<file path="src/rtl/axum_uart_loader.sv">
// Serial program loader: 8N1 UART receiver feeding a word-write command decoder
// that masters a simple req/gnt/rvalid bus and controls the core reset hold.
module axum_uart_loader #(
  parameter int unsigned ClksPerBit  = 434,
  parameter int unsigned TimeoutBits = 40
) (
  input  logic        clk_i,
  input  logic        rst_ni,
  input  logic        rx_i,
  output logic        host_req_o,
  input  logic        host_gnt_i,
  output logic [31:0] host_addr_o,
  output logic        host_we_o,
  output logic [3:0]  host_be_o,
  output logic [31:0] host_wdata_o,
  input  logic        host_rvalid_i,
  input  logic        host_err_i,
  output logic        core_hold_o,
  output logic        busy_o,
  output logic        err_o
);

  localparam int unsigned CntW      = $clog2(ClksPerBit);
  localparam int unsigned TmoCycles = TimeoutBits * ClksPerBit;
  localparam int unsigned TmoW      = $clog2(TmoCycles + 1);
  localparam logic [CntW-1:0] BitLast  = CntW'(ClksPerBit - 1);
  localparam logic [CntW-1:0] HalfLast = CntW'(ClksPerBit / 2 - 1);
  localparam logic [TmoW-1:0] TmoLoad  = TmoW'(TmoCycles);

  localparam logic [2:0] RX_IDLE  = 3'd0;
  localparam logic [2:0] RX_START = 3'd1;
  localparam logic [2:0] RX_DATA  = 3'd2;
  localparam logic [2:0] RX_STOP  = 3'd3;
  localparam logic [2:0] RX_WAIT  = 3'd4;

  localparam logic [2:0] ST_IDLE = 3'd0;
  localparam logic [2:0] ST_ADDR = 3'd1;
  localparam logic [2:0] ST_DATA = 3'd2;
  localparam logic [2:0] ST_REQ  = 3'd3;
  localparam logic [2:0] ST_RSP  = 3'd4;

  logic            rx_meta_q, rx_sync_q;
  logic [2:0]      rx_state_q, rx_state_d;
  logic [CntW-1:0] clk_cnt_q, clk_cnt_d;
  logic [3:0]      bit_cnt_q, bit_cnt_d;
  logic [7:0]      shreg_q, shreg_d;
  logic            dly_pend_q, dly_pend_d;
  logic [CntW-1:0] dly_cnt_q, dly_cnt_d;
  logic            rx_valid_q, rx_valid_d;
  logic            rx_ferr_q, rx_ferr_d;

  logic [2:0]      st_q, st_d;
  logic [1:0]      cnt_q, cnt_d;
  logic [TmoW-1:0] tmo_q, tmo_d;
  logic            req_d, hold_d, err_d;
  logic [31:0]     addr_d, wdata_d;

  // Two-flop synchroniser for the asynchronous RX pin (idles high)
  always_ff @(posedge clk_i or negedge rst_ni) begin
    if (!rst_ni) begin
      rx_meta_q <= 1'b1;
      rx_sync_q <= 1'b1;
    end else begin
      rx_meta_q <= rx_i;
      rx_sync_q <= rx_meta_q;
    end
  end

  // Receiver next state; idle is only re-entered with the line high, so a low level there is a start edge.
  // The byte-valid pulse is delayed half a bit by a side counter so the receiver can catch the next start bit.
  always_comb begin
    rx_state_d = rx_state_q;
    clk_cnt_d  = clk_cnt_q + CntW'(1);
    bit_cnt_d  = bit_cnt_q;
    shreg_d    = shreg_q;
    dly_pend_d = dly_pend_q;
    dly_cnt_d  = dly_cnt_q;
    rx_valid_d = 1'b0;
    rx_ferr_d  = 1'b0;
    if (dly_pend_q) begin
      if (dly_cnt_q == HalfLast) begin
        dly_pend_d = 1'b0;
        rx_valid_d = 1'b1;
      end else begin
        dly_cnt_d = dly_cnt_q + CntW'(1);
      end
    end
    case (rx_state_q)
      RX_IDLE: begin
        clk_cnt_d = '0;
        if (!rx_sync_q) rx_state_d = RX_START;
      end
      RX_START: begin
        if (clk_cnt_q == HalfLast) begin
          clk_cnt_d  = '0;
          bit_cnt_d  = '0;
          rx_state_d = rx_sync_q ? RX_IDLE : RX_DATA;
        end
      end
      RX_DATA: begin
        if (clk_cnt_q == BitLast) begin
          clk_cnt_d = '0;
          shreg_d   = {rx_sync_q, shreg_q[7:1]};
          bit_cnt_d = bit_cnt_q + 4'd1;
          if (bit_cnt_q == 4'd7) rx_state_d = RX_STOP;
        end
      end
      RX_STOP: begin
        if (clk_cnt_q == BitLast) begin
          clk_cnt_d = '0;
          if (rx_sync_q) begin
            rx_state_d = RX_IDLE;
            dly_pend_d = 1'b1;
            dly_cnt_d  = CntW'(1);
          end else begin
            rx_state_d = RX_WAIT;
            rx_ferr_d  = 1'b1;
          end
        end
      end
      RX_WAIT: begin
        clk_cnt_d = '0;
        if (rx_sync_q) rx_state_d = RX_IDLE;
      end
      default: rx_state_d = RX_IDLE;
    endcase
  end

  // Receiver state register
  always_ff @(posedge clk_i or negedge rst_ni) begin
    if (!rst_ni) begin
      rx_state_q <= RX_IDLE;
      clk_cnt_q  <= '0;
      bit_cnt_q  <= '0;
      shreg_q    <= '0;
      dly_pend_q <= 1'b0;
      dly_cnt_q  <= '0;
      rx_valid_q <= 1'b0;
      rx_ferr_q  <= 1'b0;
    end else begin
      rx_state_q <= rx_state_d;
      clk_cnt_q  <= clk_cnt_d;
      bit_cnt_q  <= bit_cnt_d;
      shreg_q    <= shreg_d;
      dly_pend_q <= dly_pend_d;
      dly_cnt_q  <= dly_cnt_d;
      rx_valid_q <= rx_valid_d;
      rx_ferr_q  <= rx_ferr_d;
    end
  end

  // Frame decoder next state: commands, little-endian address/data assembly, inter-byte timeout, bus handshake
  always_comb begin
    st_d    = st_q;
    cnt_d   = cnt_q;
    tmo_d   = tmo_q;
    req_d   = host_req_o;
    addr_d  = host_addr_o;
    wdata_d = host_wdata_o;
    hold_d  = core_hold_o;
    err_d   = err_o;
    if (rx_ferr_q) err_d = 1'b1;
    case (st_q)
      ST_IDLE: begin
        if (rx_valid_q) begin
          case (shreg_q)
            8'hA5: begin
              st_d  = ST_ADDR;
              cnt_d = '0;
              tmo_d = TmoLoad;
            end
            8'h5A: hold_d = 1'b0;
            8'hC3: begin
              hold_d = 1'b1;
              err_d  = 1'b0;
            end
            default: err_d = 1'b1;
          endcase
        end
      end
      ST_ADDR, ST_DATA: begin
        if (rx_valid_q) begin
          cnt_d = cnt_q + 2'd1;
          tmo_d = TmoLoad;
          if (st_q == ST_ADDR) begin
            addr_d[{cnt_q, 3'b000} +: 8] = shreg_q;
            if (cnt_q == 2'd3) st_d = ST_DATA;
          end else begin
            wdata_d[{cnt_q, 3'b000} +: 8] = shreg_q;
            if (cnt_q == 2'd3) begin
              addr_d[1:0] = 2'b00;
              req_d       = 1'b1;
              st_d        = ST_REQ;
            end
          end
        end else if (tmo_q == '0) begin
          st_d  = ST_IDLE;
          err_d = 1'b1;
        end else begin
          tmo_d = tmo_q - TmoW'(1);
        end
      end
      ST_REQ: begin
        if (rx_valid_q) err_d = 1'b1;
        if (host_gnt_i) begin
          req_d = 1'b0;
          st_d  = ST_RSP;
        end
      end
      ST_RSP: begin
        if (rx_valid_q) err_d = 1'b1;
        if (host_rvalid_i) begin
          if (host_err_i) err_d = 1'b1;
          st_d = ST_IDLE;
        end
      end
      default: st_d = ST_IDLE;
    endcase
  end

  // Frame state and registered bus/control outputs
  always_ff @(posedge clk_i or negedge rst_ni) begin
    if (!rst_ni) begin
      st_q         <= ST_IDLE;
      cnt_q        <= '0;
      tmo_q        <= '0;
      host_req_o   <= 1'b0;
      host_addr_o  <= '0;
      host_wdata_o <= '0;
      host_we_o    <= 1'b0;
      host_be_o    <= 4'h0;
      core_hold_o  <= 1'b1;
      busy_o       <= 1'b0;
      err_o        <= 1'b0;
    end else begin
      st_q         <= st_d;
      cnt_q        <= cnt_d;
      tmo_q        <= tmo_d;
      host_req_o   <= req_d;
      host_addr_o  <= addr_d;
      host_wdata_o <= wdata_d;
      host_we_o    <= req_d;
      host_be_o    <= req_d ? 4'hF : 4'h0;
      core_hold_o  <= hold_d;
      busy_o       <= (st_d != ST_IDLE);
      err_o        <= err_d;
    end
  end

endmodule
</file>
<file path="config.mk">
export PLATFORM = asap7
export DESIGN_NAME = axum_uart_loader
export DESIGN_NICKNAME = d
export VERILOG_FILES = /design/src/rtl/axum_uart_loader.sv
export SDC_FILE = /design/constraint.sdc
export NUM_CORES = 1
export LEC_CHECK = 0
export BUFFER_PORTS_ARGS = -buffer_cell BUFx4_ASAP7_75t_R
export CAP_MARGIN = 20
export CORE_MARGIN = 1.5
export CORE_UTILIZATION = 45
export CORNER = BC
export CTS_CLUSTER_DIAMETER = 40
export DETAILED_ROUTE_END_ITERATION = 12
export GPL_ROUTABILITY_DRIVEN = 0
export PLACE_DENSITY = 0.66
export SETUP_SLACK_MARGIN = 40.0
export SYNTH_ARGS = -nofsm -noshare
export SYNTH_HDL_FRONTEND = slang
export SYNTH_SLANG_ARGS = --single-unit
</file>
<file path="constraint.sdc">
# times in ps, capacitances in fF
create_clock -name clk_i -period 210 [get_ports clk_i]
set_input_delay 10.5 -clock clk_i [delete_from_list [all_inputs] [get_ports clk_i]]
set_output_delay 10.5 -clock clk_i [all_outputs]
set_load 1 [all_outputs]
</file>
<file path="asap7_excerpts/config.mk">
# Excerpt of asap7/config.mk
# A value set with ?= is a default, which the design's own settings replace.
export DONT_USE_CELLS          = *x1p*_ASAP7* *xp*_ASAP7*
export DONT_USE_CELLS          += SDF* ICG*
export IO_PLACER_H             ?= M4
export IO_PLACER_V             ?= M5
export PLACE_DENSITY ?= 0.60
export MIN_ROUTING_LAYER       ?= M2
export MIN_CLK_ROUTING_LAYER   ?= M4
export MAX_ROUTING_LAYER       ?= M7
</file>
<file path="asap7_excerpts/tech.lef">
# Excerpt of asap7/lef/asap7_tech_1x_201209.lef
LAYER M2
  TYPE ROUTING ;
  DIRECTION HORIZONTAL ;
  WIDTH 0.018 ;
  PITCH 0.045 0.036 ;
END M2
LAYER M3
  TYPE ROUTING ;
  DIRECTION VERTICAL ;
  PITCH 0.036 ;
  WIDTH 0.018 ;
END M3
LAYER M4
  TYPE ROUTING ;
  DIRECTION HORIZONTAL ;
  PITCH 0.048 ;
  WIDTH 0.024 ;
END M4
LAYER M5
  TYPE ROUTING ;
  DIRECTION VERTICAL ;
  PITCH 0.048 ;
  WIDTH 0.024 ;
END M5
LAYER M6
  TYPE ROUTING ;
  DIRECTION HORIZONTAL ;
  PITCH 0.064 ;
  WIDTH 0.032 ;
END M6
LAYER M7
  TYPE ROUTING ;
  DIRECTION VERTICAL ;
  PITCH 0.064 ;
  WIDTH 0.032 ;
  TYPE ROUTING ;
  DIRECTION VERTICAL ;
END M7
# Excerpt of asap7/lef/asap7sc7p5t_28_R_1x_220121a.lef
SITE asap7sc7p5t
  CLASS CORE ;
  SIZE 0.054 BY 0.270 ;
END asap7sc7p5t
</file>
<file path="asap7_excerpts/setRC.tcl">
# Excerpt of asap7/setRC.tcl
# Resistance in kohm and capacitance in fF, per um of wire. Final timing uses extracted values instead.
set_layer_rc -layer M2 -resistance 4.62311E-02 -capacitance 1.84542E-01
set_layer_rc -layer M3 -resistance 3.63251E-02 -capacitance 1.53955E-01
set_layer_rc -layer M4 -resistance 2.03083E-02 -capacitance 1.89434E-01
set_layer_rc -layer M5 -resistance 1.93005E-02 -capacitance 1.71593E-01
set_layer_rc -layer M6 -resistance 1.18619E-02 -capacitance 1.76146E-01
set_layer_rc -layer M7 -resistance 1.25311E-02 -capacitance 1.47030E-01
set_wire_rc -signal -resistance 3.23151E-02 -capacitance 1.73323E-01
set_wire_rc -clock -resistance 5.13971E-02 -capacitance 1.44549E-01
</file>
<file path="asap7_excerpts/cells.lib">
/* Parts of the Liberty data used for synthesis and timing (excerpt, values as in the source). It
   holds, for a selection of cell families, the type with the most total area after synthesis (run
   1). It also covers part of the worst setup path after layout (run 1). Delay tables are given for
   some arcs of that path, cut to the rows and columns near its slews and loads. Where several
   tables fit an arc's edges, the slowest sets its delay; tables that set no delay on this path are
   left out. All files have the units and conditions of the first. Other cells, attributes and
   tables are omitted. */
/* asap7/lib/NLDM/asap7sc7p5t_AO_RVT_FF_nldm_211120.lib.gz */
library (asap7sc7p5t_AO_RVT_FF_nldm_211120) {
  delay_model : table_lookup;
  capacitive_load_unit (1,ff);
  leakage_power_unit : "1pW";
  time_unit : "1ps";
  voltage_unit : "1V";
  input_threshold_pct_fall : 50;
  input_threshold_pct_rise : 50;
  nom_temperature : 0;
  nom_voltage : 0.77;
  output_threshold_pct_fall : 50;
  output_threshold_pct_rise : 50;
  slew_lower_threshold_pct_fall : 10;
  slew_lower_threshold_pct_rise : 10;
  slew_upper_threshold_pct_fall : 90;
  slew_upper_threshold_pct_rise : 90;
  operating_conditions (PVT_0P77V_0C) {
    process : 1;
    temperature : 0;
    voltage : 0.77;
  }
  cell (AO21x1_ASAP7_75t_R) {
    area : 0.08748;
    leakage_power () {
      value : 82.0151;
    }
    pin (Y) {
      direction : output;
      function : "(A1 * A2) + (B)";
    }
    pin (A1) {
      direction : input;
      capacitance : 0.620008;
      rise_capacitance : 0.620008;
      fall_capacitance : 0.611597;
    }
    pin (A2) {
      direction : input;
      capacitance : 0.634173;
      rise_capacitance : 0.634173;
      fall_capacitance : 0.634001;
    }
    pin (B) {
      direction : input;
      capacitance : 0.634463;
      rise_capacitance : 0.626818;
      fall_capacitance : 0.634463;
    }
  }
}
/* asap7/lib/NLDM/asap7sc7p5t_INVBUF_RVT_FF_nldm_220122.lib.gz */
library (asap7sc7p5t_INVBUF_RVT_FF_nldm_211120) {
  cell (INVx1_ASAP7_75t_R) {
    area : 0.04374;
    leakage_power () {
      value : 32.6162;
    }
    pin (Y) {
      direction : output;
      function : "!A";
    }
    pin (A) {
      direction : input;
      capacitance : 0.683716;
      rise_capacitance : 0.683678;
      fall_capacitance : 0.683716;
    }
  }
}
/* asap7/lib/NLDM/asap7sc7p5t_OA_RVT_FF_nldm_211120.lib.gz */
library (asap7sc7p5t_OA_RVT_FF_nldm_211120) {
  lu_table_template (delay_template_7x7_x1) {
    variable_1 : input_net_transition;
    variable_2 : total_output_net_capacitance;
  }
  cell (OA211x2_ASAP7_75t_R) {
    area : 0.11664;
    pin (Y) {
      direction : output;
      function : "(A1 * B * C) + (A2 * B * C)";
      timing () {
        related_pin : "B";
        timing_sense : positive_unate;
        timing_type : combinational;
        when : "(A1 * !A2 * C)";
        cell_rise (delay_template_7x7_x1) {
          index_1 ("5, 10");
          index_2 ("1.44, 2.88, 5.76");
          values ( \
            "19.9853, 22.859, 27.6357", \
            "21.0047, 23.8775, 28.6563" \
          );
        }
      }
    }
    pin (A1) {
      direction : input;
      capacitance : 0.541166;
      rise_capacitance : 0.536639;
      fall_capacitance : 0.541166;
    }
    pin (A2) {
      direction : input;
      capacitance : 0.570419;
      rise_capacitance : 0.570067;
      fall_capacitance : 0.570419;
    }
    pin (B) {
      direction : input;
      capacitance : 0.437017;
      rise_capacitance : 0.437017;
      fall_capacitance : 0.430291;
    }
    pin (C) {
      direction : input;
      capacitance : 0.447261;
      rise_capacitance : 0.447261;
      fall_capacitance : 0.439142;
    }
  }
  cell (OA21x2_ASAP7_75t_R) {
    area : 0.10206;
    leakage_power () {
      value : 118.393;
    }
    pin (Y) {
      direction : output;
      function : "(A1 * B) + (A2 * B)";
    }
    pin (A1) {
      direction : input;
      capacitance : 0.618357;
      rise_capacitance : 0.61012;
      fall_capacitance : 0.618357;
    }
    pin (A2) {
      direction : input;
      capacitance : 0.64849;
      rise_capacitance : 0.64849;
      fall_capacitance : 0.648421;
    }
    pin (B) {
      direction : input;
      capacitance : 0.636321;
      rise_capacitance : 0.636321;
      fall_capacitance : 0.629252;
    }
  }
}
/* asap7/lib/NLDM/asap7sc7p5t_SIMPLE_RVT_FF_nldm_211120.lib.gz */
library (asap7sc7p5t_SIMPLE_RVT_FF_nldm_250407) {
  lu_table_template (delay_template_7x7) {
    variable_1 : input_net_transition;
    variable_2 : total_output_net_capacitance;
  }
  cell (NAND2x1_ASAP7_75t_R) {
    area : 0.08748;
    cell_leakage_power : 73.0228;
    leakage_power () {
      value : 73.0228;
    }
    pin (Y) {
      direction : output;
      function : "(!A) + (!B)";
    }
    pin (A) {
      direction : input;
      capacitance : 1.07898;
      rise_capacitance : 1.07898;
      fall_capacitance : 1.04531;
    }
    pin (B) {
      direction : input;
      capacitance : 1.08055;
      rise_capacitance : 1.07894;
      fall_capacitance : 1.08055;
    }
  }
  cell (OR2x6_ASAP7_75t_R) {
    area : 0.17496;
    pin (Y) {
      direction : output;
      function : "(A) + (B)";
      timing () {
        related_pin : "B";
        timing_sense : positive_unate;
        timing_type : combinational;
        cell_fall (delay_template_7x7) {
          index_1 ("10, 20");
          index_2 ("2.88, 5.76");
          values ( \
            "19.5842, 21.6025", \
            "21.9088, 23.9224" \
          );
        }
      }
    }
    pin (A) {
      direction : input;
      capacitance : 1.11296;
      rise_capacitance : 1.11296;
      fall_capacitance : 1.11205;
    }
    pin (B) {
      direction : input;
      capacitance : 1.10821;
      rise_capacitance : 1.08337;
      fall_capacitance : 1.10821;
    }
  }
  cell (OR3x2_ASAP7_75t_R) {
    area : 0.10206;
    pin (Y) {
      direction : output;
      function : "(A) + (B) + (C)";
      timing () {
        related_pin : "A";
        timing_sense : positive_unate;
        timing_type : combinational;
        cell_fall (delay_template_7x7) {
          index_1 ("5, 10, 20, 40");
          index_2 ("1.44, 2.88");
          values ( \
            "22.7368, 25.6574", \
            "23.9562, 26.8677", \
            "26.8068, 29.7121", \
            "32.2855, 35.246" \
          );
        }
      }
    }
    pin (A) {
      direction : input;
      capacitance : 0.654571;
      rise_capacitance : 0.654571;
      fall_capacitance : 0.653536;
    }
    pin (B) {
      direction : input;
      capacitance : 0.613134;
      rise_capacitance : 0.601292;
      fall_capacitance : 0.613134;
    }
    pin (C) {
      direction : input;
      capacitance : 0.643408;
      rise_capacitance : 0.630368;
      fall_capacitance : 0.643408;
    }
  }
  cell (OR4x2_ASAP7_75t_R) {
    area : 0.11664;
    pin (Y) {
      direction : output;
      function : "(A) + (B) + (C) + (D)";
      timing () {
        related_pin : "D";
        timing_sense : positive_unate;
        timing_type : combinational;
        cell_fall (delay_template_7x7) {
          index_1 ("10, 20, 40");
          index_2 ("1.44, 2.88");
          values ( \
            "32.4115, 35.6892", \
            "33.878, 37.1541", \
            "36.5125, 39.7872" \
          );
        }
      }
    }
    pin (A) {
      direction : input;
      capacitance : 0.656953;
      rise_capacitance : 0.656953;
      fall_capacitance : 0.655805;
    }
    pin (B) {
      direction : input;
      capacitance : 0.61397;
      rise_capacitance : 0.602273;
      fall_capacitance : 0.61397;
    }
    pin (C) {
      direction : input;
      capacitance : 0.611683;
      rise_capacitance : 0.599487;
      fall_capacitance : 0.611683;
    }
    pin (D) {
      direction : input;
      capacitance : 0.629715;
      rise_capacitance : 0.616013;
      fall_capacitance : 0.629715;
    }
  }
  cell (XOR2x2_ASAP7_75t_R) {
    area : 0.16038;
    pin (Y) {
      direction : output;
      function : "(A * !B) + (!A * B)";
      timing () {
        related_pin : "A";
        timing_sense : non_unate;
        timing_type : combinational;
        cell_rise (delay_template_7x7) {
          index_1 ("5, 10, 20, 40");
          index_2 ("1.44, 2.88");
          values ( \
            "23.4709, 26.0977", \
            "24.9618, 27.5928", \
            "27.5547, 30.1879", \
            "31.3886, 34.001" \
          );
        }
      }
    }
    pin (A) {
      direction : input;
      capacitance : 0.995826;
      rise_capacitance : 0.918719;
      fall_capacitance : 0.995826;
    }
    pin (B) {
      direction : input;
      capacitance : 1.08174;
      rise_capacitance : 1.08174;
      fall_capacitance : 1.0752;
    }
  }
}
/* asap7/lib/NLDM/asap7sc7p5t_SEQ_RVT_FF_nldm_220123.lib */
library (asap7sc7p5t_SEQ_RVT_FF_nldm_220123) {
  lu_table_template (delay_template_7x7) {
    variable_1 : input_net_transition;
    variable_2 : total_output_net_capacitance;
  }
  cell (DFFASRHQNx1_ASAP7_75t_R) {
    area : 0.37908;
    leakage_power () {
      value : 190.671;
    }
    pin (QN) {
      direction : output;
      function : "IQN";
      timing () {
        related_pin : "CLK";
        timing_sense : non_unate;
        timing_type : rising_edge;
        cell_fall (delay_template_7x7) {
          index_1 ("10, 20");
          index_2 ("1.44, 2.88");
          values ( \
            "41.9779, 48.2945", \
            "44.7739, 51.0991" \
          );
        }
      }
    }
    pin (CLK) {
      direction : input;
      capacitance : 0.503152;
      rise_capacitance : 0.503152;
      fall_capacitance : 0.502958;
    }
    pin (D) {
      direction : input;
      capacitance : 0.623429;
      rise_capacitance : 0.623429;
      fall_capacitance : 0.620511;
    }
    pin (RESETN) {
      direction : input;
      capacitance : 0.802909;
      rise_capacitance : 0.802909;
      fall_capacitance : 0.800303;
    }
    pin (SETN) {
      direction : input;
      capacitance : 1.16446;
      rise_capacitance : 1.16211;
      fall_capacitance : 1.16446;
    }
    ff (IQN,IQNN) {
      clear : "!SETN";
      clocked_on : "CLK";
      next_state : "!D";
      preset : "!RESETN";
    }
  }
}
</file>
* Word-level counts from Yosys, hierarchy flattened
Index checks and enable logic that the tools add are counted.
W data, S select, Z words.
** Operators by class
- Add/subtract/negate cells :: 6
- $mul :: 0
- Div/mod/pow operators :: 0
- Magnitude comparators :: 0
- Equality and inequality tests :: 26
- Shift-type cells :: 2
- Mux-type cells :: 69
- Bitwise gates (word level) :: 1
- Reduce and logical (&&, ||, !) cells :: 21
** Operator list (number)
- $bwmux W32 :: 2
- $mux W9 :: 7
- $mux W15 :: 4
- $mux W3 :: 16
- $shift A8 B7 Y32 const A :: 1
- $shiftx A8 B7 Y32 :: 1
- $pmux W15 S2 :: 1
- $pmux W9 S3 :: 1
- $mux W1 :: 21
- $add A9 B1 Y9 const B :: 2
- $eq A9 B8 Y1 const B :: 2
- $eq A8 B8 Y1 const B :: 2
- $ne A2 B2 Y1 const B :: 8
- $logic_not A15 Y1 :: 1
- $pmux W3 S5 :: 1
- $reduce_and A3 Y1 :: 5
- $sub A15 B1 Y15 const B :: 1
- $eq A3 B2 Y1 const B :: 4
- $mux W2 :: 6
- $mux W4 :: 3
- $pmux W3 S4 :: 1
- $eq A9 B9 Y1 const B :: 1
- $eq A8 B7 Y1 const B :: 1
- $pmux W4 S2 :: 1
- other kinds (20) :: 32
** Storage, ports and cells
- Flip-flop bits (word level) :: 130
- Bits in latches :: 0
- RAM bits :: 0
- ROM bits :: 0
- Input port bits :: 6
- Word-level logic and storage cells :: 146
- Memories kept :: 0

* Logic depth before layout (Yosys ltp)
Gate-level depths: netlist (run 1).
- Depth in word-level cells :: 6
- Depth in mapped cells :: 8
- Depth with buffers taken out :: 6

* Worst setup path before layout (run 1)
OpenSTA, ideal clock, no wires.
- Kind :: register -> register
- From :: register dly_cnt_q[0]
- To :: register dly_cnt_q[8]
- Setup time :: 14.8 ps
- Arrival time :: 209.7 ps
- Path slack :: -14.5 ps
- Stages on the path, launching flop included :: 7
- Path buffers :: 0
- Clock period less this slack :: 224.5 ps
- Path through :: DFFASRHQNx1 > OR4x2 > OR3x2 > OR2x6 > OR3x2 > XOR2x2 > OA211x2
** On the way
- Cells in the longest elaborated chain, start to end :: 6
** RTL lines
- start: declaration :: RTL line 48 : logic [CntW-1:0] dly_cnt_q, dly_cnt_d;
- start signal: assignment :: RTL line 146 : dly_cnt_q <= dly_cnt_d;
- $add A9 B1 Y9 / $eq A9 B8 Y1 (equally long branches) :: RTL line 85, 81
- $mux W9 (*) :: RTL line 81 : if (dly_cnt_q == HalfLast) begin
- $mux W9 (*) :: RTL line 80 : if (dly_pend_q) begin
- $mux W9 :: RTL line 111 : if (rx_sync_q) begin
- $mux W9 :: RTL line 109 : if (clk_cnt_q == BitLast) begin
- $mux W9 (*) :: RTL line 88 : case (rx_state_q)
- via dly_cnt_d[8] :: RTL line 48
The timed path passes the listed nets; every way through them passes the cells marked *.
A chain may end at the register's enable or synchronous reset.

* Final worst setup path (run 1)
- From :: register dly_cnt_q[1]
- To :: register dly_cnt_q[8]
Same word-level chain as after synthesis.

* Use of the excerpt's cells after synthesis (run 1)
** Cells by type
- DFFASRHQNx1 :: number 126, total area 47.764 um^2
- OA21x2 :: number 74, total area 7.552 um^2
- NAND2x1 :: number 68, total area 5.949 um^2
- INVx1 :: number 112, total area 4.899 um^2
- AO21x1 :: number 49, total area 4.287 um^2
- XOR2x2 :: number 6, total area 0.962 um^2
- OA211x2 :: number 5, total area 0.583 um^2
- OR3x2 :: number 2, total area 0.204 um^2
- OR2x6 :: number 1, total area 0.175 um^2
- OR4x2 :: number 1, total area 0.117 um^2
- other types (24) :: number 194, total area 18.764 um^2
- total :: number 638, total area 91.256 um^2

* Cell delays on the worst setup path of the routed design (run 1)
Extracted parasitics: loads include the wires, and delays are computed at the effective capacitance, not at the whole load.
** Launch
- Kind :: register -> register
- Launch clock arrival :: 61.8 ps
** Arc by arc
- DFFASRHQNx1 :: timing arc CLK to QN, edge in and out rise to fall, wire delay to the input 0.0 ps, input slew 12.2 ps, output load 1.50 fF, arc delay 42.8 ps, arrival at the output 104.6 ps
- OR4x2 :: timing arc D to Y, edge in and out fall to fall, wire delay to the input 0.1 ps, input slew 19.5 ps, output load 1.64 fF, arc delay 34.2 ps, arrival at the output 138.9 ps
- OR3x2 :: timing arc A to Y, edge in and out fall to fall, wire delay to the input 0.1 ps, input slew 12.3 ps, output load 2.05 fF, arc delay 25.8 ps, arrival at the output 164.8 ps
- OR2x6 :: timing arc B to Y, edge in and out fall to fall, wire delay to the input 0.2 ps, input slew 12.2 ps, output load 1.61 fF, arc delay 19.2 ps, arrival at the output 184.2 ps
- OR3x2 :: timing arc A to Y, edge in and out fall to fall, wire delay to the input 0.1 ps, input slew 7.4 ps, output load 1.84 fF, arc delay 24.1 ps, arrival at the output 208.4 ps
- XOR2x2 :: timing arc A to Y, edge in and out fall to rise, wire delay to the input 0.1 ps, input slew 11.7 ps, output load 0.49 fF, arc delay 23.7 ps, arrival at the output 232.2 ps
- OA211x2 :: timing arc B to Y, edge in and out rise to rise, wire delay to the input 0.0 ps, input slew 6.4 ps, output load 0.73 fF, arc delay 18.8 ps, arrival at the output 251.0 ps
** End of the path
- Arrival time :: 251.1 ps
- Required time :: 255.6 ps
- Path slack :: 4.5 ps

==> results.py, run 1 <==
metrics = {
    "outcome": {
        "status": "finished, final reports clean",
    },
    "setup_path": {
        "worstPathRequired_ps": 256,
        "worstPathMaxFanout": 2,
        "crit_start": "dly_cnt_q[1]",
        "criticalPathCategory": "reg2reg",
        "cp-end-kind": "flop",
        "timing.rr.start": "dly_cnt_q[1]",
        "r2r_cells": 6,
        "crit_arrival_ps": 251,
        "start_kind": "flop",
    },
    "synth": {
        "yosys_register_bits": 126,
        "synth.cell_area_um2": 91.3,
        "synth_ff_type": "DFFASRHQNx1",
        "syn_inst": 638,
        "ys_types": 34,
        "yosysWarnings": 1,
        "async_flop_share_pct": 100,
        "ys_seq_area_share_pct": 52.3,
        "syn_avg_cell_area_um2": 0.143,
    },
    "power": {
        "clkPwrFrac_pct": 65.4,
        "ir_drop_v": 0.00597,
        "swShare_pct": 25.8,
        "leakagePower_nw": 86.8,
        "power.density_mw_per_mm2": 12900,
        "intPower_w": 0.00123,
        "pwr-share-comb_pct": 4.0,
        "finalPower_w": 0.00166,
        "p_sw_w": 0.000428,
        "power_frac_seq_pct": 30.6,
    },
    "sta": {
        "tightest_slew_ps": 176,
        "max_freq_ghz": 4.87,
        "slew_headroom_pct": 45.2,
        "final.setup.tns_ps": 0,
        "setup_viol": 0,
        "drv_slew": 0,
        "whs_ps": 4.80,
        "hold_violations": 0,
        "rsz0062_at_grt": "true",
        "fin_crit_ps": 206,
        "finalClockSkew_ps": 5.95,
        "min_period_over_period_pct": 97.9,
    },
    "drt": {
        "wl_um": 2070,
        "firstDrtPassIters": 4,
        "postRouteAntennaNets": 0,
        "vias_per_cell": 6.51,
        "drt_iter0_drc": 109,
        "wire_per_inst_um": 1.90,
        "drc": 0,
        "vias": 7085,
    },
    "floorplanning": {
        "dieArea_um2": 297,
        "die_h_um": 17.2,
        "fp-row-count": 52,
        "core_um2": 199,
        "die_x_um": 17.2,
        "ioPinCount": 79,
        "initial_utilization_pct": 45.8,
    },
    "global_route": {
        "grt_pass1_vias": 6482,
        "grt_max_degree": 48,
        "grt_pass1_wl_um": 3280,
        "grt_remaining_overflow": 0,
        "track_usage_pct": 8.46,
    },
    "final_layout": {
        "fin_nets": 978,
        "n_antenna_cell": 0,
        "fillers": 1005,
        "syn_to_final_growth_pct": 40.8,
        "layout-drive-gt1-share_pct": 42.5,
        "design_area_um2": 129,
    },
    "clock_network": {
        "path_clk_slew_ps": 12,
        "htreeDepth": 4,
        "cts_tree": "done",
        "insertion_delay_ps": 63,
        "cts_buffer_depth": 2,
        "cts_sinks": 126,
        "root_buffer": "BUFx4",
        "cts_buffers": 17,
    },
    "placement": {
        "place.port_buffers": 78,
        "dp_hpwl_um": 1370,
        "dpl_cell_area_um2": 111,
    },
    "worst_hold_path": {
        "hp-class": "in2async",
    },
    "flow_run": {
        "drv_cap": 0,
    },
}
## registers in the layout, indices dropped and copies added, names as in the netlist
name / flops
st_q: 3
host_be_o: 1
rx_ferr_q: 1
busy_o: 1
cnt_q: 2
clk_cnt_q: 9
host_wdata_o: 32
dly_pend_q: 1
host_addr_o: 32
rx_meta_q: 1
shreg_q: 8
rx_sync_q: 1
tmo_q: 15
rx_state_q: 3
dly_cnt_q: 9
core_hold_o: 1
bit_cnt_q: 4
err_o: 1
rx_valid_q: 1
## cell usage after synthesis (2+ instances only)
library cell,number,area share (%)
DFFASRHQNx1,126,52
INVx1,112,5.4
OA21x2,74,8.3
NAND2x1,68,6.5
AO21x1,49,4.7
AND3x1,37,3.5
BUFx2,34,2.7
OR3x1,22,2.1
OAI21x1,17,2.2
AND2x2,14,1.3
NOR2x1,14,1.3
AND4x1,11,1.2
AOI21x1,9,1.2
XOR2x2,6,1.1
AND5x1,5,0.64
OA211x2,5,0.64
OR2x2,5,0.48
AO22x1,4,0.58
AO32x1,4,0.51
OAI22x1,3,0.48
OR4x1,3,0.34
AND4x2,2,0.26
OR3x2,2,0.22
XNOR2x2,2,0.35
## area by class of cell
class | instances | area [um^2] | area share [%]
Tap cell | 104 | 3.03 | 2.36
Clock buffer | 27 | 5.26 | 4.10
Sequential cell | 126 | 47.8 | 37.2
Tie cell | 126 | 5.51 | 4.29
Multi-Input combinational cell | 367 | 39.4 | 30.7
Inverter | 112 | 5.04 | 3.93
Clock inverter | 5 | 0.452 | 0.352
Timing Repair Buffer | 222 | 22.0 | 17.1
## per-stage QoR
| stage | std cells | worst slack (ps) | util [%] |
|---|---|---|---|
| finish | 1089 | 4.48 | 64.5 |
| global route | 1089 | 1.15 | 64.5 |
| CTS | 1076 | 2.88 | 63.2 |
| detailed placement | 962 | 3.12 | 55.5 |
| global placement | 962 | 6.14 | 55.5 |
| floorplan | 763 | -10.8 | - |
## power by group through the flow
| stage | Combinational, W | Sequential [W] | Clock, W |
|---|---|---|---|
| global route | 0.0000722 | 0.000508 | 0.00113 |
| CTS | 0.0000665 | 0.000509 | 0.00109 |
| global placement | 0.0000596 | 0.000520 | 0 |
| floorplan | 0.0000295 | 0.000519 | 0 |
| finish | 0.0000667 | 0.000509 | 0.00109 |
| detailed placement | 0.0000602 | 0.000520 | 0 |
## placed cells by master, fill, tap and decap left out, types with 3 or more instances in the layout
| master | count |
|---|---|
| OR3x1 | 22 |
| NAND2x2 | 17 |
| INVx1 | 102 |
| AO32x1 | 4 |
| OR4x1 | 3 |
| OA211x2 | 5 |
| NOR2x2 | 4 |
| BUFx4 | 79 |
| OAI22x1 | 3 |
| BUFx10 | 16 |
| AND3x1 | 28 |
| DFFASRHQNx1 | 126 |
| INVx2 | 10 |
| NAND2x1 | 51 |
| AND2x4 | 7 |
| AND4x1 | 7 |
| OR2x2 | 5 |
| XOR2x2 | 6 |
| OAI21x1 | 17 |
| BUFx12 | 6 |
| AOI21x1 | 9 |
| AO21x1 | 49 |
| BUFx3 | 99 |
| TIEHIx1 | 126 |
| AND4x2 | 6 |
| AND2x2 | 7 |
| BUFx2 | 19 |
| AND3x4 | 7 |
| AND5x2 | 4 |
| BUFx6f | 26 |
| NOR2x1 | 12 |
| OA21x2 | 75 |
## critical path, cell delays in order, from the launching register on
cell and delay (ps):
DFFASRHQNx1 43, OR4x2 34, OR3x2 26, OR2x6 19, OR3x2 24, XOR2x2 24
OA211x2 19
## timing repair
action                                 in CTS  in global routing
setup buffers                              57                 12
gates resized for setup                    60                 22
cloned                                      9                  1
endpoints found under the hold margin      54                  0
setup endpoints to repair                 117                120
pin swaps                                  58                 35
hold buffers                               16                  0
## worst paths after layout
path	slack [ps]	endpoint
min reg2reg	30	rx_sync_q
min in group clk_i	9	host_be_o[2]
min	5	host_wdata_o[8]
max	4	dly_cnt_q[8]
max reg2reg	4	dly_cnt_q[8]
max in group asynchronous	95	core_hold_o
## metal layers
layer  up-vias  part of all wire [%]  wire length (um)  global-route usage [%]
M1        2630                     -                 -                       -
M2        3963                    35               728                    19.2
M3         428                    52              1090                    17.8
M4          64                    10               214                    2.28
M5           0                   2.0                42                    1.87
M6           0                     0                 0                       0
M7           -                     0                 0                       0
## kinds of logic (layout without fill, tap and decap cells)
group,Yosys count,count (layout),share of synthesized area [%]
flops,126,126,52.3
compound gates,167,168,18.9
buf+inv,147,366,8.24
xor+xnor,8,8,1.41
other cells,1,126,0.0479
simple gates,189,191,19.1
No activity file was read; power rests on OpenSTA's default activity.
==> run 2: changes to the inputs <==
Clock period 210 ps to 187 ps, I/O delays scaled along.
==> results.py, run 2 (same netlist as run 1, synthesis figures left out) <==
metrics = {
    "outcome": {
        "status": "finished, violations left",
        "violations": "setup timing",
    },
    "clock_network": {
        "cts_buffer_depth": 2,
        "path_clk_slew_ps": 11,
        "root_buffer": "BUFx4",
        "cts_buffers": 17,
        "cts_tree": "done",
        "htreeDepth": 4,
        "cts_sinks": 126,
        "insertion_delay_ps": 62,
    },
    "floorplanning": {
        "core_um2": 199,
        "initial_utilization_pct": 45.8,
        "dieArea_um2": 297,
        "die_h_um": 17.2,
        "ioPinCount": 79,
        "die_x_um": 17.2,
        "fp-row-count": 52,
    },
    "placement": {
        "place_ws_ps": -15.5,
        "place.port_buffers": 78,
        "dp_hpwl_um": 1410,
    },
    "final_layout": {
        "postLayoutCoreUtil_pct": 65.3,
        "syn_to_final_growth_pct": 42.6,
        "fin_nets": 994,
        "n_antenna_cell": 0,
        "final_cell_mix": "126 x DFFASRHQNx1, 126 x TIEHIx1, 110 x BUFx3",
        "largestRegisters": "host_addr_o (32), host_wdata_o (32), tmo_q (15)",
        "layout-drive-gt1-share_pct": 43.4,
        "fillers": 1049,
    },
    "drt": {
        "drc": 0,
        "vias": 7097,
        "wl_um": 2050,
        "drt_iter0_drc": 138,
        "wire_per_inst_um": 1.85,
        "vias_per_cell": 6.42,
        "postRouteAntennaNets": 0,
        "firstDrtPassIters": 4,
    },
    "power": {
        "pwr-share-comb_pct": 4.7,
        "swShare_pct": 27.1,
        "p_sw_w": 0.000487,
        "intPower_w": 0.00131,
        "ir_drop_v": 0.00642,
        "clkPwrFrac_pct": 63.6,
        "leakagePower_nw": 90.4,
        "power.density_mw_per_mm2": 13800,
        "power_frac_seq_pct": 31.6,
    },
    "global_route": {
        "grt_max_degree": 44,
        "grt_pass1_wl_um": 3260,
        "grt_pass1_vias": 6540,
        "track_usage_pct": 8.35,
        "grt_remaining_overflow": 0,
    },
    "worst_hold_path": {
        "hp-class": "in2reg",
    },
    "setup_path": {
        "crit_slowest_cell": "DFFASRHQNx1",
        "worstPathMaxFanout": 2,
        "start_kind": "flop",
        "cp_num_buf_inv": 0,
        "max_stage_delay_ps": 42,
        "cpMostUsedCell": "OR3x2",
        "worstPathRequired_ps": 234,
        "criticalPathCategory": "reg2reg",
        "cp_top_family": "simple AND/OR/NAND/NOR gates",
        "crit_chain": "OR4x2, OR3x2, OR2x6, OR3x2, XOR2x2, OA211x2",
        "crit_arrival_ps": 250,
        "cp-end-kind": "flop",
    },
    "flow_run": {
        "drv_cap": 0,
    },
    "sta": {
        "finalClockSkew_ps": 3.76,
        "whs_ps": 4.31,
        "slew_headroom_pct": 46.6,
        "setup_viol": 79,
        "setup_slack_ps": -16.3,
        "fin_crit_ps": 203,
        "max_freq_ghz": 4.92,
        "rsz0062_at_grt": "true",
        "min_period_over_period_pct": 109,
        "tightest_slew_ps": 171,
        "drv_slew": 0,
        "hold_violations": 0,
    },
}
## run 2: per-layer routing
layer | share of wire [%] | track usage [%] | wire length (um)
M2 | 37 | 18.9 | 756
M3 | 53 | 17.8 | 1080
M5 | 2.0 | 1.75 | 40
M6 | 0 | 0 | 0
M4 | 8.2 | 2.04 | 169
M7 | 0 | 0 | 0
## run 2: tightest hold or removal path, stage by stage
cell	delay (ps)
BUFx2	10
BUFx4	16
BUFx2	13
AND3x1	21
OAI21x1	8
## run 2: power by group through the flow
stage	sequential, W	combinational (W)	clock [W]
after floorplan	0.000583	0.0000332	0
after global placement	0.000583	0.0000691	0
after detailed placement	0.000583	0.0000695	0
after CTS	0.000570	0.0000825	0.00115
after global routing	0.000569	0.0000909	0.00119
final	0.000570	0.0000850	0.00115
## run 2: final timing paths
kind | to | slack (ps) | cells past startpoint | from
hold / removal | host_be_o[2] | 4 | 5 | host_gnt_i
setup reg to reg | dly_cnt_q[8] | -16 | 6 | dly_cnt_q[2]
setup / recovery | dly_cnt_q[8] | -16 | 6 | dly_cnt_q[2]
hold reg to reg | rx_sync_q | 32 | 1 | rx_meta_q
max in group asynchronous | rx_sync_q | 72 | 5 | rst_ni
min in group asynchronous | host_wdata_o[10] | 7 | 5 | rst_ni
## run 2: area by class of cell
cell class                      count  area [um^2]  share of cell area (%)
Clock buffer                       25         4.74                    3.64
Clock inverter                      7        0.583                   0.448
Inverter                          112         5.10                    3.92
Multi-Input combinational cell    367         39.2                    30.1
Sequential cell                   126         47.8                    36.7
Tap cell                          104         3.03                    2.33
Tie cell                          126         5.51                    4.24
Timing Repair Buffer              238         24.2                    18.6
## run 2: metrics by stage
step                cell area, um^2  power [W]  instances  setup TNS [ps]
floorplan                      99.4   0.000616        763            -361
global placement                115   0.000652       1007           -26.0
detailed placement              115   0.000653       1007           -51.5
CTS                             127    0.00181       1083            -228
global route                    130    0.00185       1105            -691
finish                          130    0.00180       1105            -296
## run 2: what timing repair did
action / CTS / global route
gates cloned: 8 / 0
hold buffers: 14 / 0
endpoints found under the hold margin: 48 / 0
pin swaps: 45 / 33
endpoints found under the setup margin: 131 / 143
resized for setup: 71 / 19
setup buffers: 22 / 22
==> run 3: changes to the inputs <==
Settings changed: CTS_BUF_LIST from default to BUFx4_ASAP7_75t_R BUFx8_ASAP7_75t_R BUFx16f_ASAP7_75t_R.
==> results.py, run 3 (same netlist as run 1, synthesis figures left out) <==
metrics = {
    "sta": {
        "setup_viol": 86,
        "min_period_over_period_pct": 110,
        "hold_violations": 0,
        "fin_crit_ps": 205,
        "setup_slack_ps": -18.3,
        "slew_headroom_pct": 50.2,
        "finalClockSkew_ps": 5.87,
        "tightest_slew_ps": 159,
        "drv_slew": 0,
        "max_freq_ghz": 4.87,
        "whs_ps": 3.62,
        "rsz0062_at_grt": "true",
        "final.setup.tns_ps": -482,
    },
    "drt": {
        "drt-m2-wl_um": 761,
        "drc": 0,
        "vias": 7303,
        "postRouteAntennaNets": 0,
        "wl_m4_um": 169,
        "vias_per_cell": 6.29,
        "firstDrtPassIters": 4,
        "wl_m3_um": 1120,
        "wire_per_inst_um": 1.81,
        "wl_um": 2100,
        "drt_iter0_drc": 125,
    },
    "power": {
        "leakagePower_nw": 99.9,
        "p_sw_w": 0.000553,
        "ir_drop_v": 0.00957,
        "pwr-share-comb_pct": 4.2,
        "intPower_w": 0.00155,
        "power_frac_seq_pct": 27.1,
        "swShare_pct": 26.2,
        "power.density_mw_per_mm2": 15300,
        "clkPwrFrac_pct": 68.8,
    },
    "clock_network": {
        "cts_tree": "done",
        "htreeDepth": 4,
        "cts_buffers": 17,
        "root_buffer": "BUFx4",
        "path_clk_slew_ps": 10,
        "insertion_delay_ps": 78,
        "cts_buffer_depth": 2,
        "cts_sinks": 126,
    },
    "setup_path": {
        "r2r_cells": 6,
        "cp-end-kind": "flop",
        "timing.rr.start": "dly_cnt_q[2]",
        "crit_arrival_ps": 266,
        "criticalPathCategory": "reg2reg",
        "max_stage_delay_ps": 42,
        "crit_slowest_cell": "DFFASRHQNx1",
        "rr_endpoint": "dly_cnt_q[8]",
        "r2r_slack_ps": -18,
        "cp_top_family": "simple AND/OR/NAND/NOR gates",
        "worstPathRequired_ps": 248,
        "cpMostUsedCell": "OR3x2",
        "cp_num_buf_inv": 0,
        "crit_chain": "OR4x2, OR3x2, OR2x6, OR3x2, XOR2x2, OA211x2",
        "start_kind": "flop",
        "worstPathMaxFanout": 2,
    },
    "flow_run": {
        "drv_cap": 0,
    },
    "worst_hold_path": {
        "hp-class": "in2reg",
        "hp-start": "host_err_i",
        "worstHoldEndpoint": "err_o",
        "whs_path_depth": 7,
    },
    "final_layout": {
        "largestRegisters": "host_addr_o (32), host_wdata_o (32), tmo_q (15)",
        "final_common_cell": "BUFx3",
        "layout-drive-gt1-share_pct": 47.0,
        "fin_cells": 1161,
        "design_area_um2": 137,
        "postLayoutCoreUtil_pct": 68.9,
        "n_antenna_cell": 0,
        "fin_nets": 1050,
        "final_cell_mix": "163 x BUFx3, 126 x DFFASRHQNx1, 126 x TIEHIx1",
        "syn_to_final_growth_pct": 50.6,
    },
    "global_route": {
        "grt_max_degree": 44,
        "track_usage_pct": 8.58,
        "grt_pass1_wl_um": 3360,
        "grt_remaining_overflow": 0,
        "grt_pass1_vias": 6851,
    },
    "floorplanning": {
        "dieArea_um2": 297,
        "die_h_um": 17.2,
        "die_x_um": 17.2,
        "ioPinCount": 79,
        "core_um2": 199,
        "initial_utilization_pct": 45.8,
        "fp-row-count": 52,
    },
    "outcome": {
        "status": "finished, violations left",
        "violations": "setup timing",
    },
    "placement": {
        "dp_hpwl_um": 1410,
        "place.port_buffers": 78,
        "placed_cells": 1007,
        "dpl_cell_area_um2": 115,
    },
}
[run 3: cell types whose count changed in the layout (fill, tap and decap cells not counted), sizes merged]
cell / previous run / this run
INV: 119 / 122
BUF: 263 / 316
[run 3: final cells by class]
type	instances	area [um^2]
fillers	984	62.0
clock inverters	10	0.758
multi-input cells	367	39.2
repair buffers	294	30.0
inverters	112	5.22
well taps	104	3.03
tie cells	126	5.51
clock buffers	22	5.96
flip-flops and latches	126	47.8
[run 3: timing repair]
action	4_1_cts	5_1_grt
pin swaps	50	33
hold buffers	19	0
setup buffers	59	36
resized for setup	138	28
setup endpoints to repair	195	196
hold endpoints to repair	132	0
gates cloned	7	1
[run 3: routing by layer]
metal	share of wire (%)	track usage (%)
M2	36	19.0
M6	0	0
M4	8.0	1.88
M7	0	0
M3	53	18.5
M5	2.3	2.16
[run 3: power groups by stage]
stage / Sequential, W / Clock [W] / Combinational (W)
after floorplan: 0.000583 / 0 / 0.0000332
after global placement: 0.000583 / 0 / 0.0000691
after detailed placement: 0.000583 / 0 / 0.0000695
after CTS: 0.000570 / 0.00146 / 0.0000851
after global routing: 0.000570 / 0.00150 / 0.0000938
final: 0.000570 / 0.00145 / 0.0000878
[run 3: worst max path at each step]
stage	startpoint	end	slack, ps	cells after the start
2_1_floorplan	dly_cnt_q[0]	dly_cnt_q[8]	-33	6
3_3_place_gp	dly_cnt_q[1]	dly_cnt_q[8]	-14	6
3_5_place_dp	dly_cnt_q[1]	dly_cnt_q[8]	-15	6
4_1_cts	dly_cnt_q[1]	dly_cnt_q[8]	-19	6
5_1_grt	dly_cnt_q[0]	dly_cnt_q[8]	-21	6
6_report	dly_cnt_q[2]	dly_cnt_q[8]	-18	6
[run 3: metrics by stage]
stage                     setup WS [ps]  power [W]
after floorplan                   -33.5   0.000616
after detailed placement          -15.5   0.000653
after CTS                         -18.7    0.00211
final                             -18.3    0.00211
after global placement            -14.0   0.000652
after global routing              -21.0    0.00216
[run 3: worst reg2reg max path: stages, from the launching register on]
cell	delay, ps
DFFASRHQNx1	42
OR4x2	34
OR3x2	26
OR2x6	19
OR3x2	24
XOR2x2	24
OA211x2	19
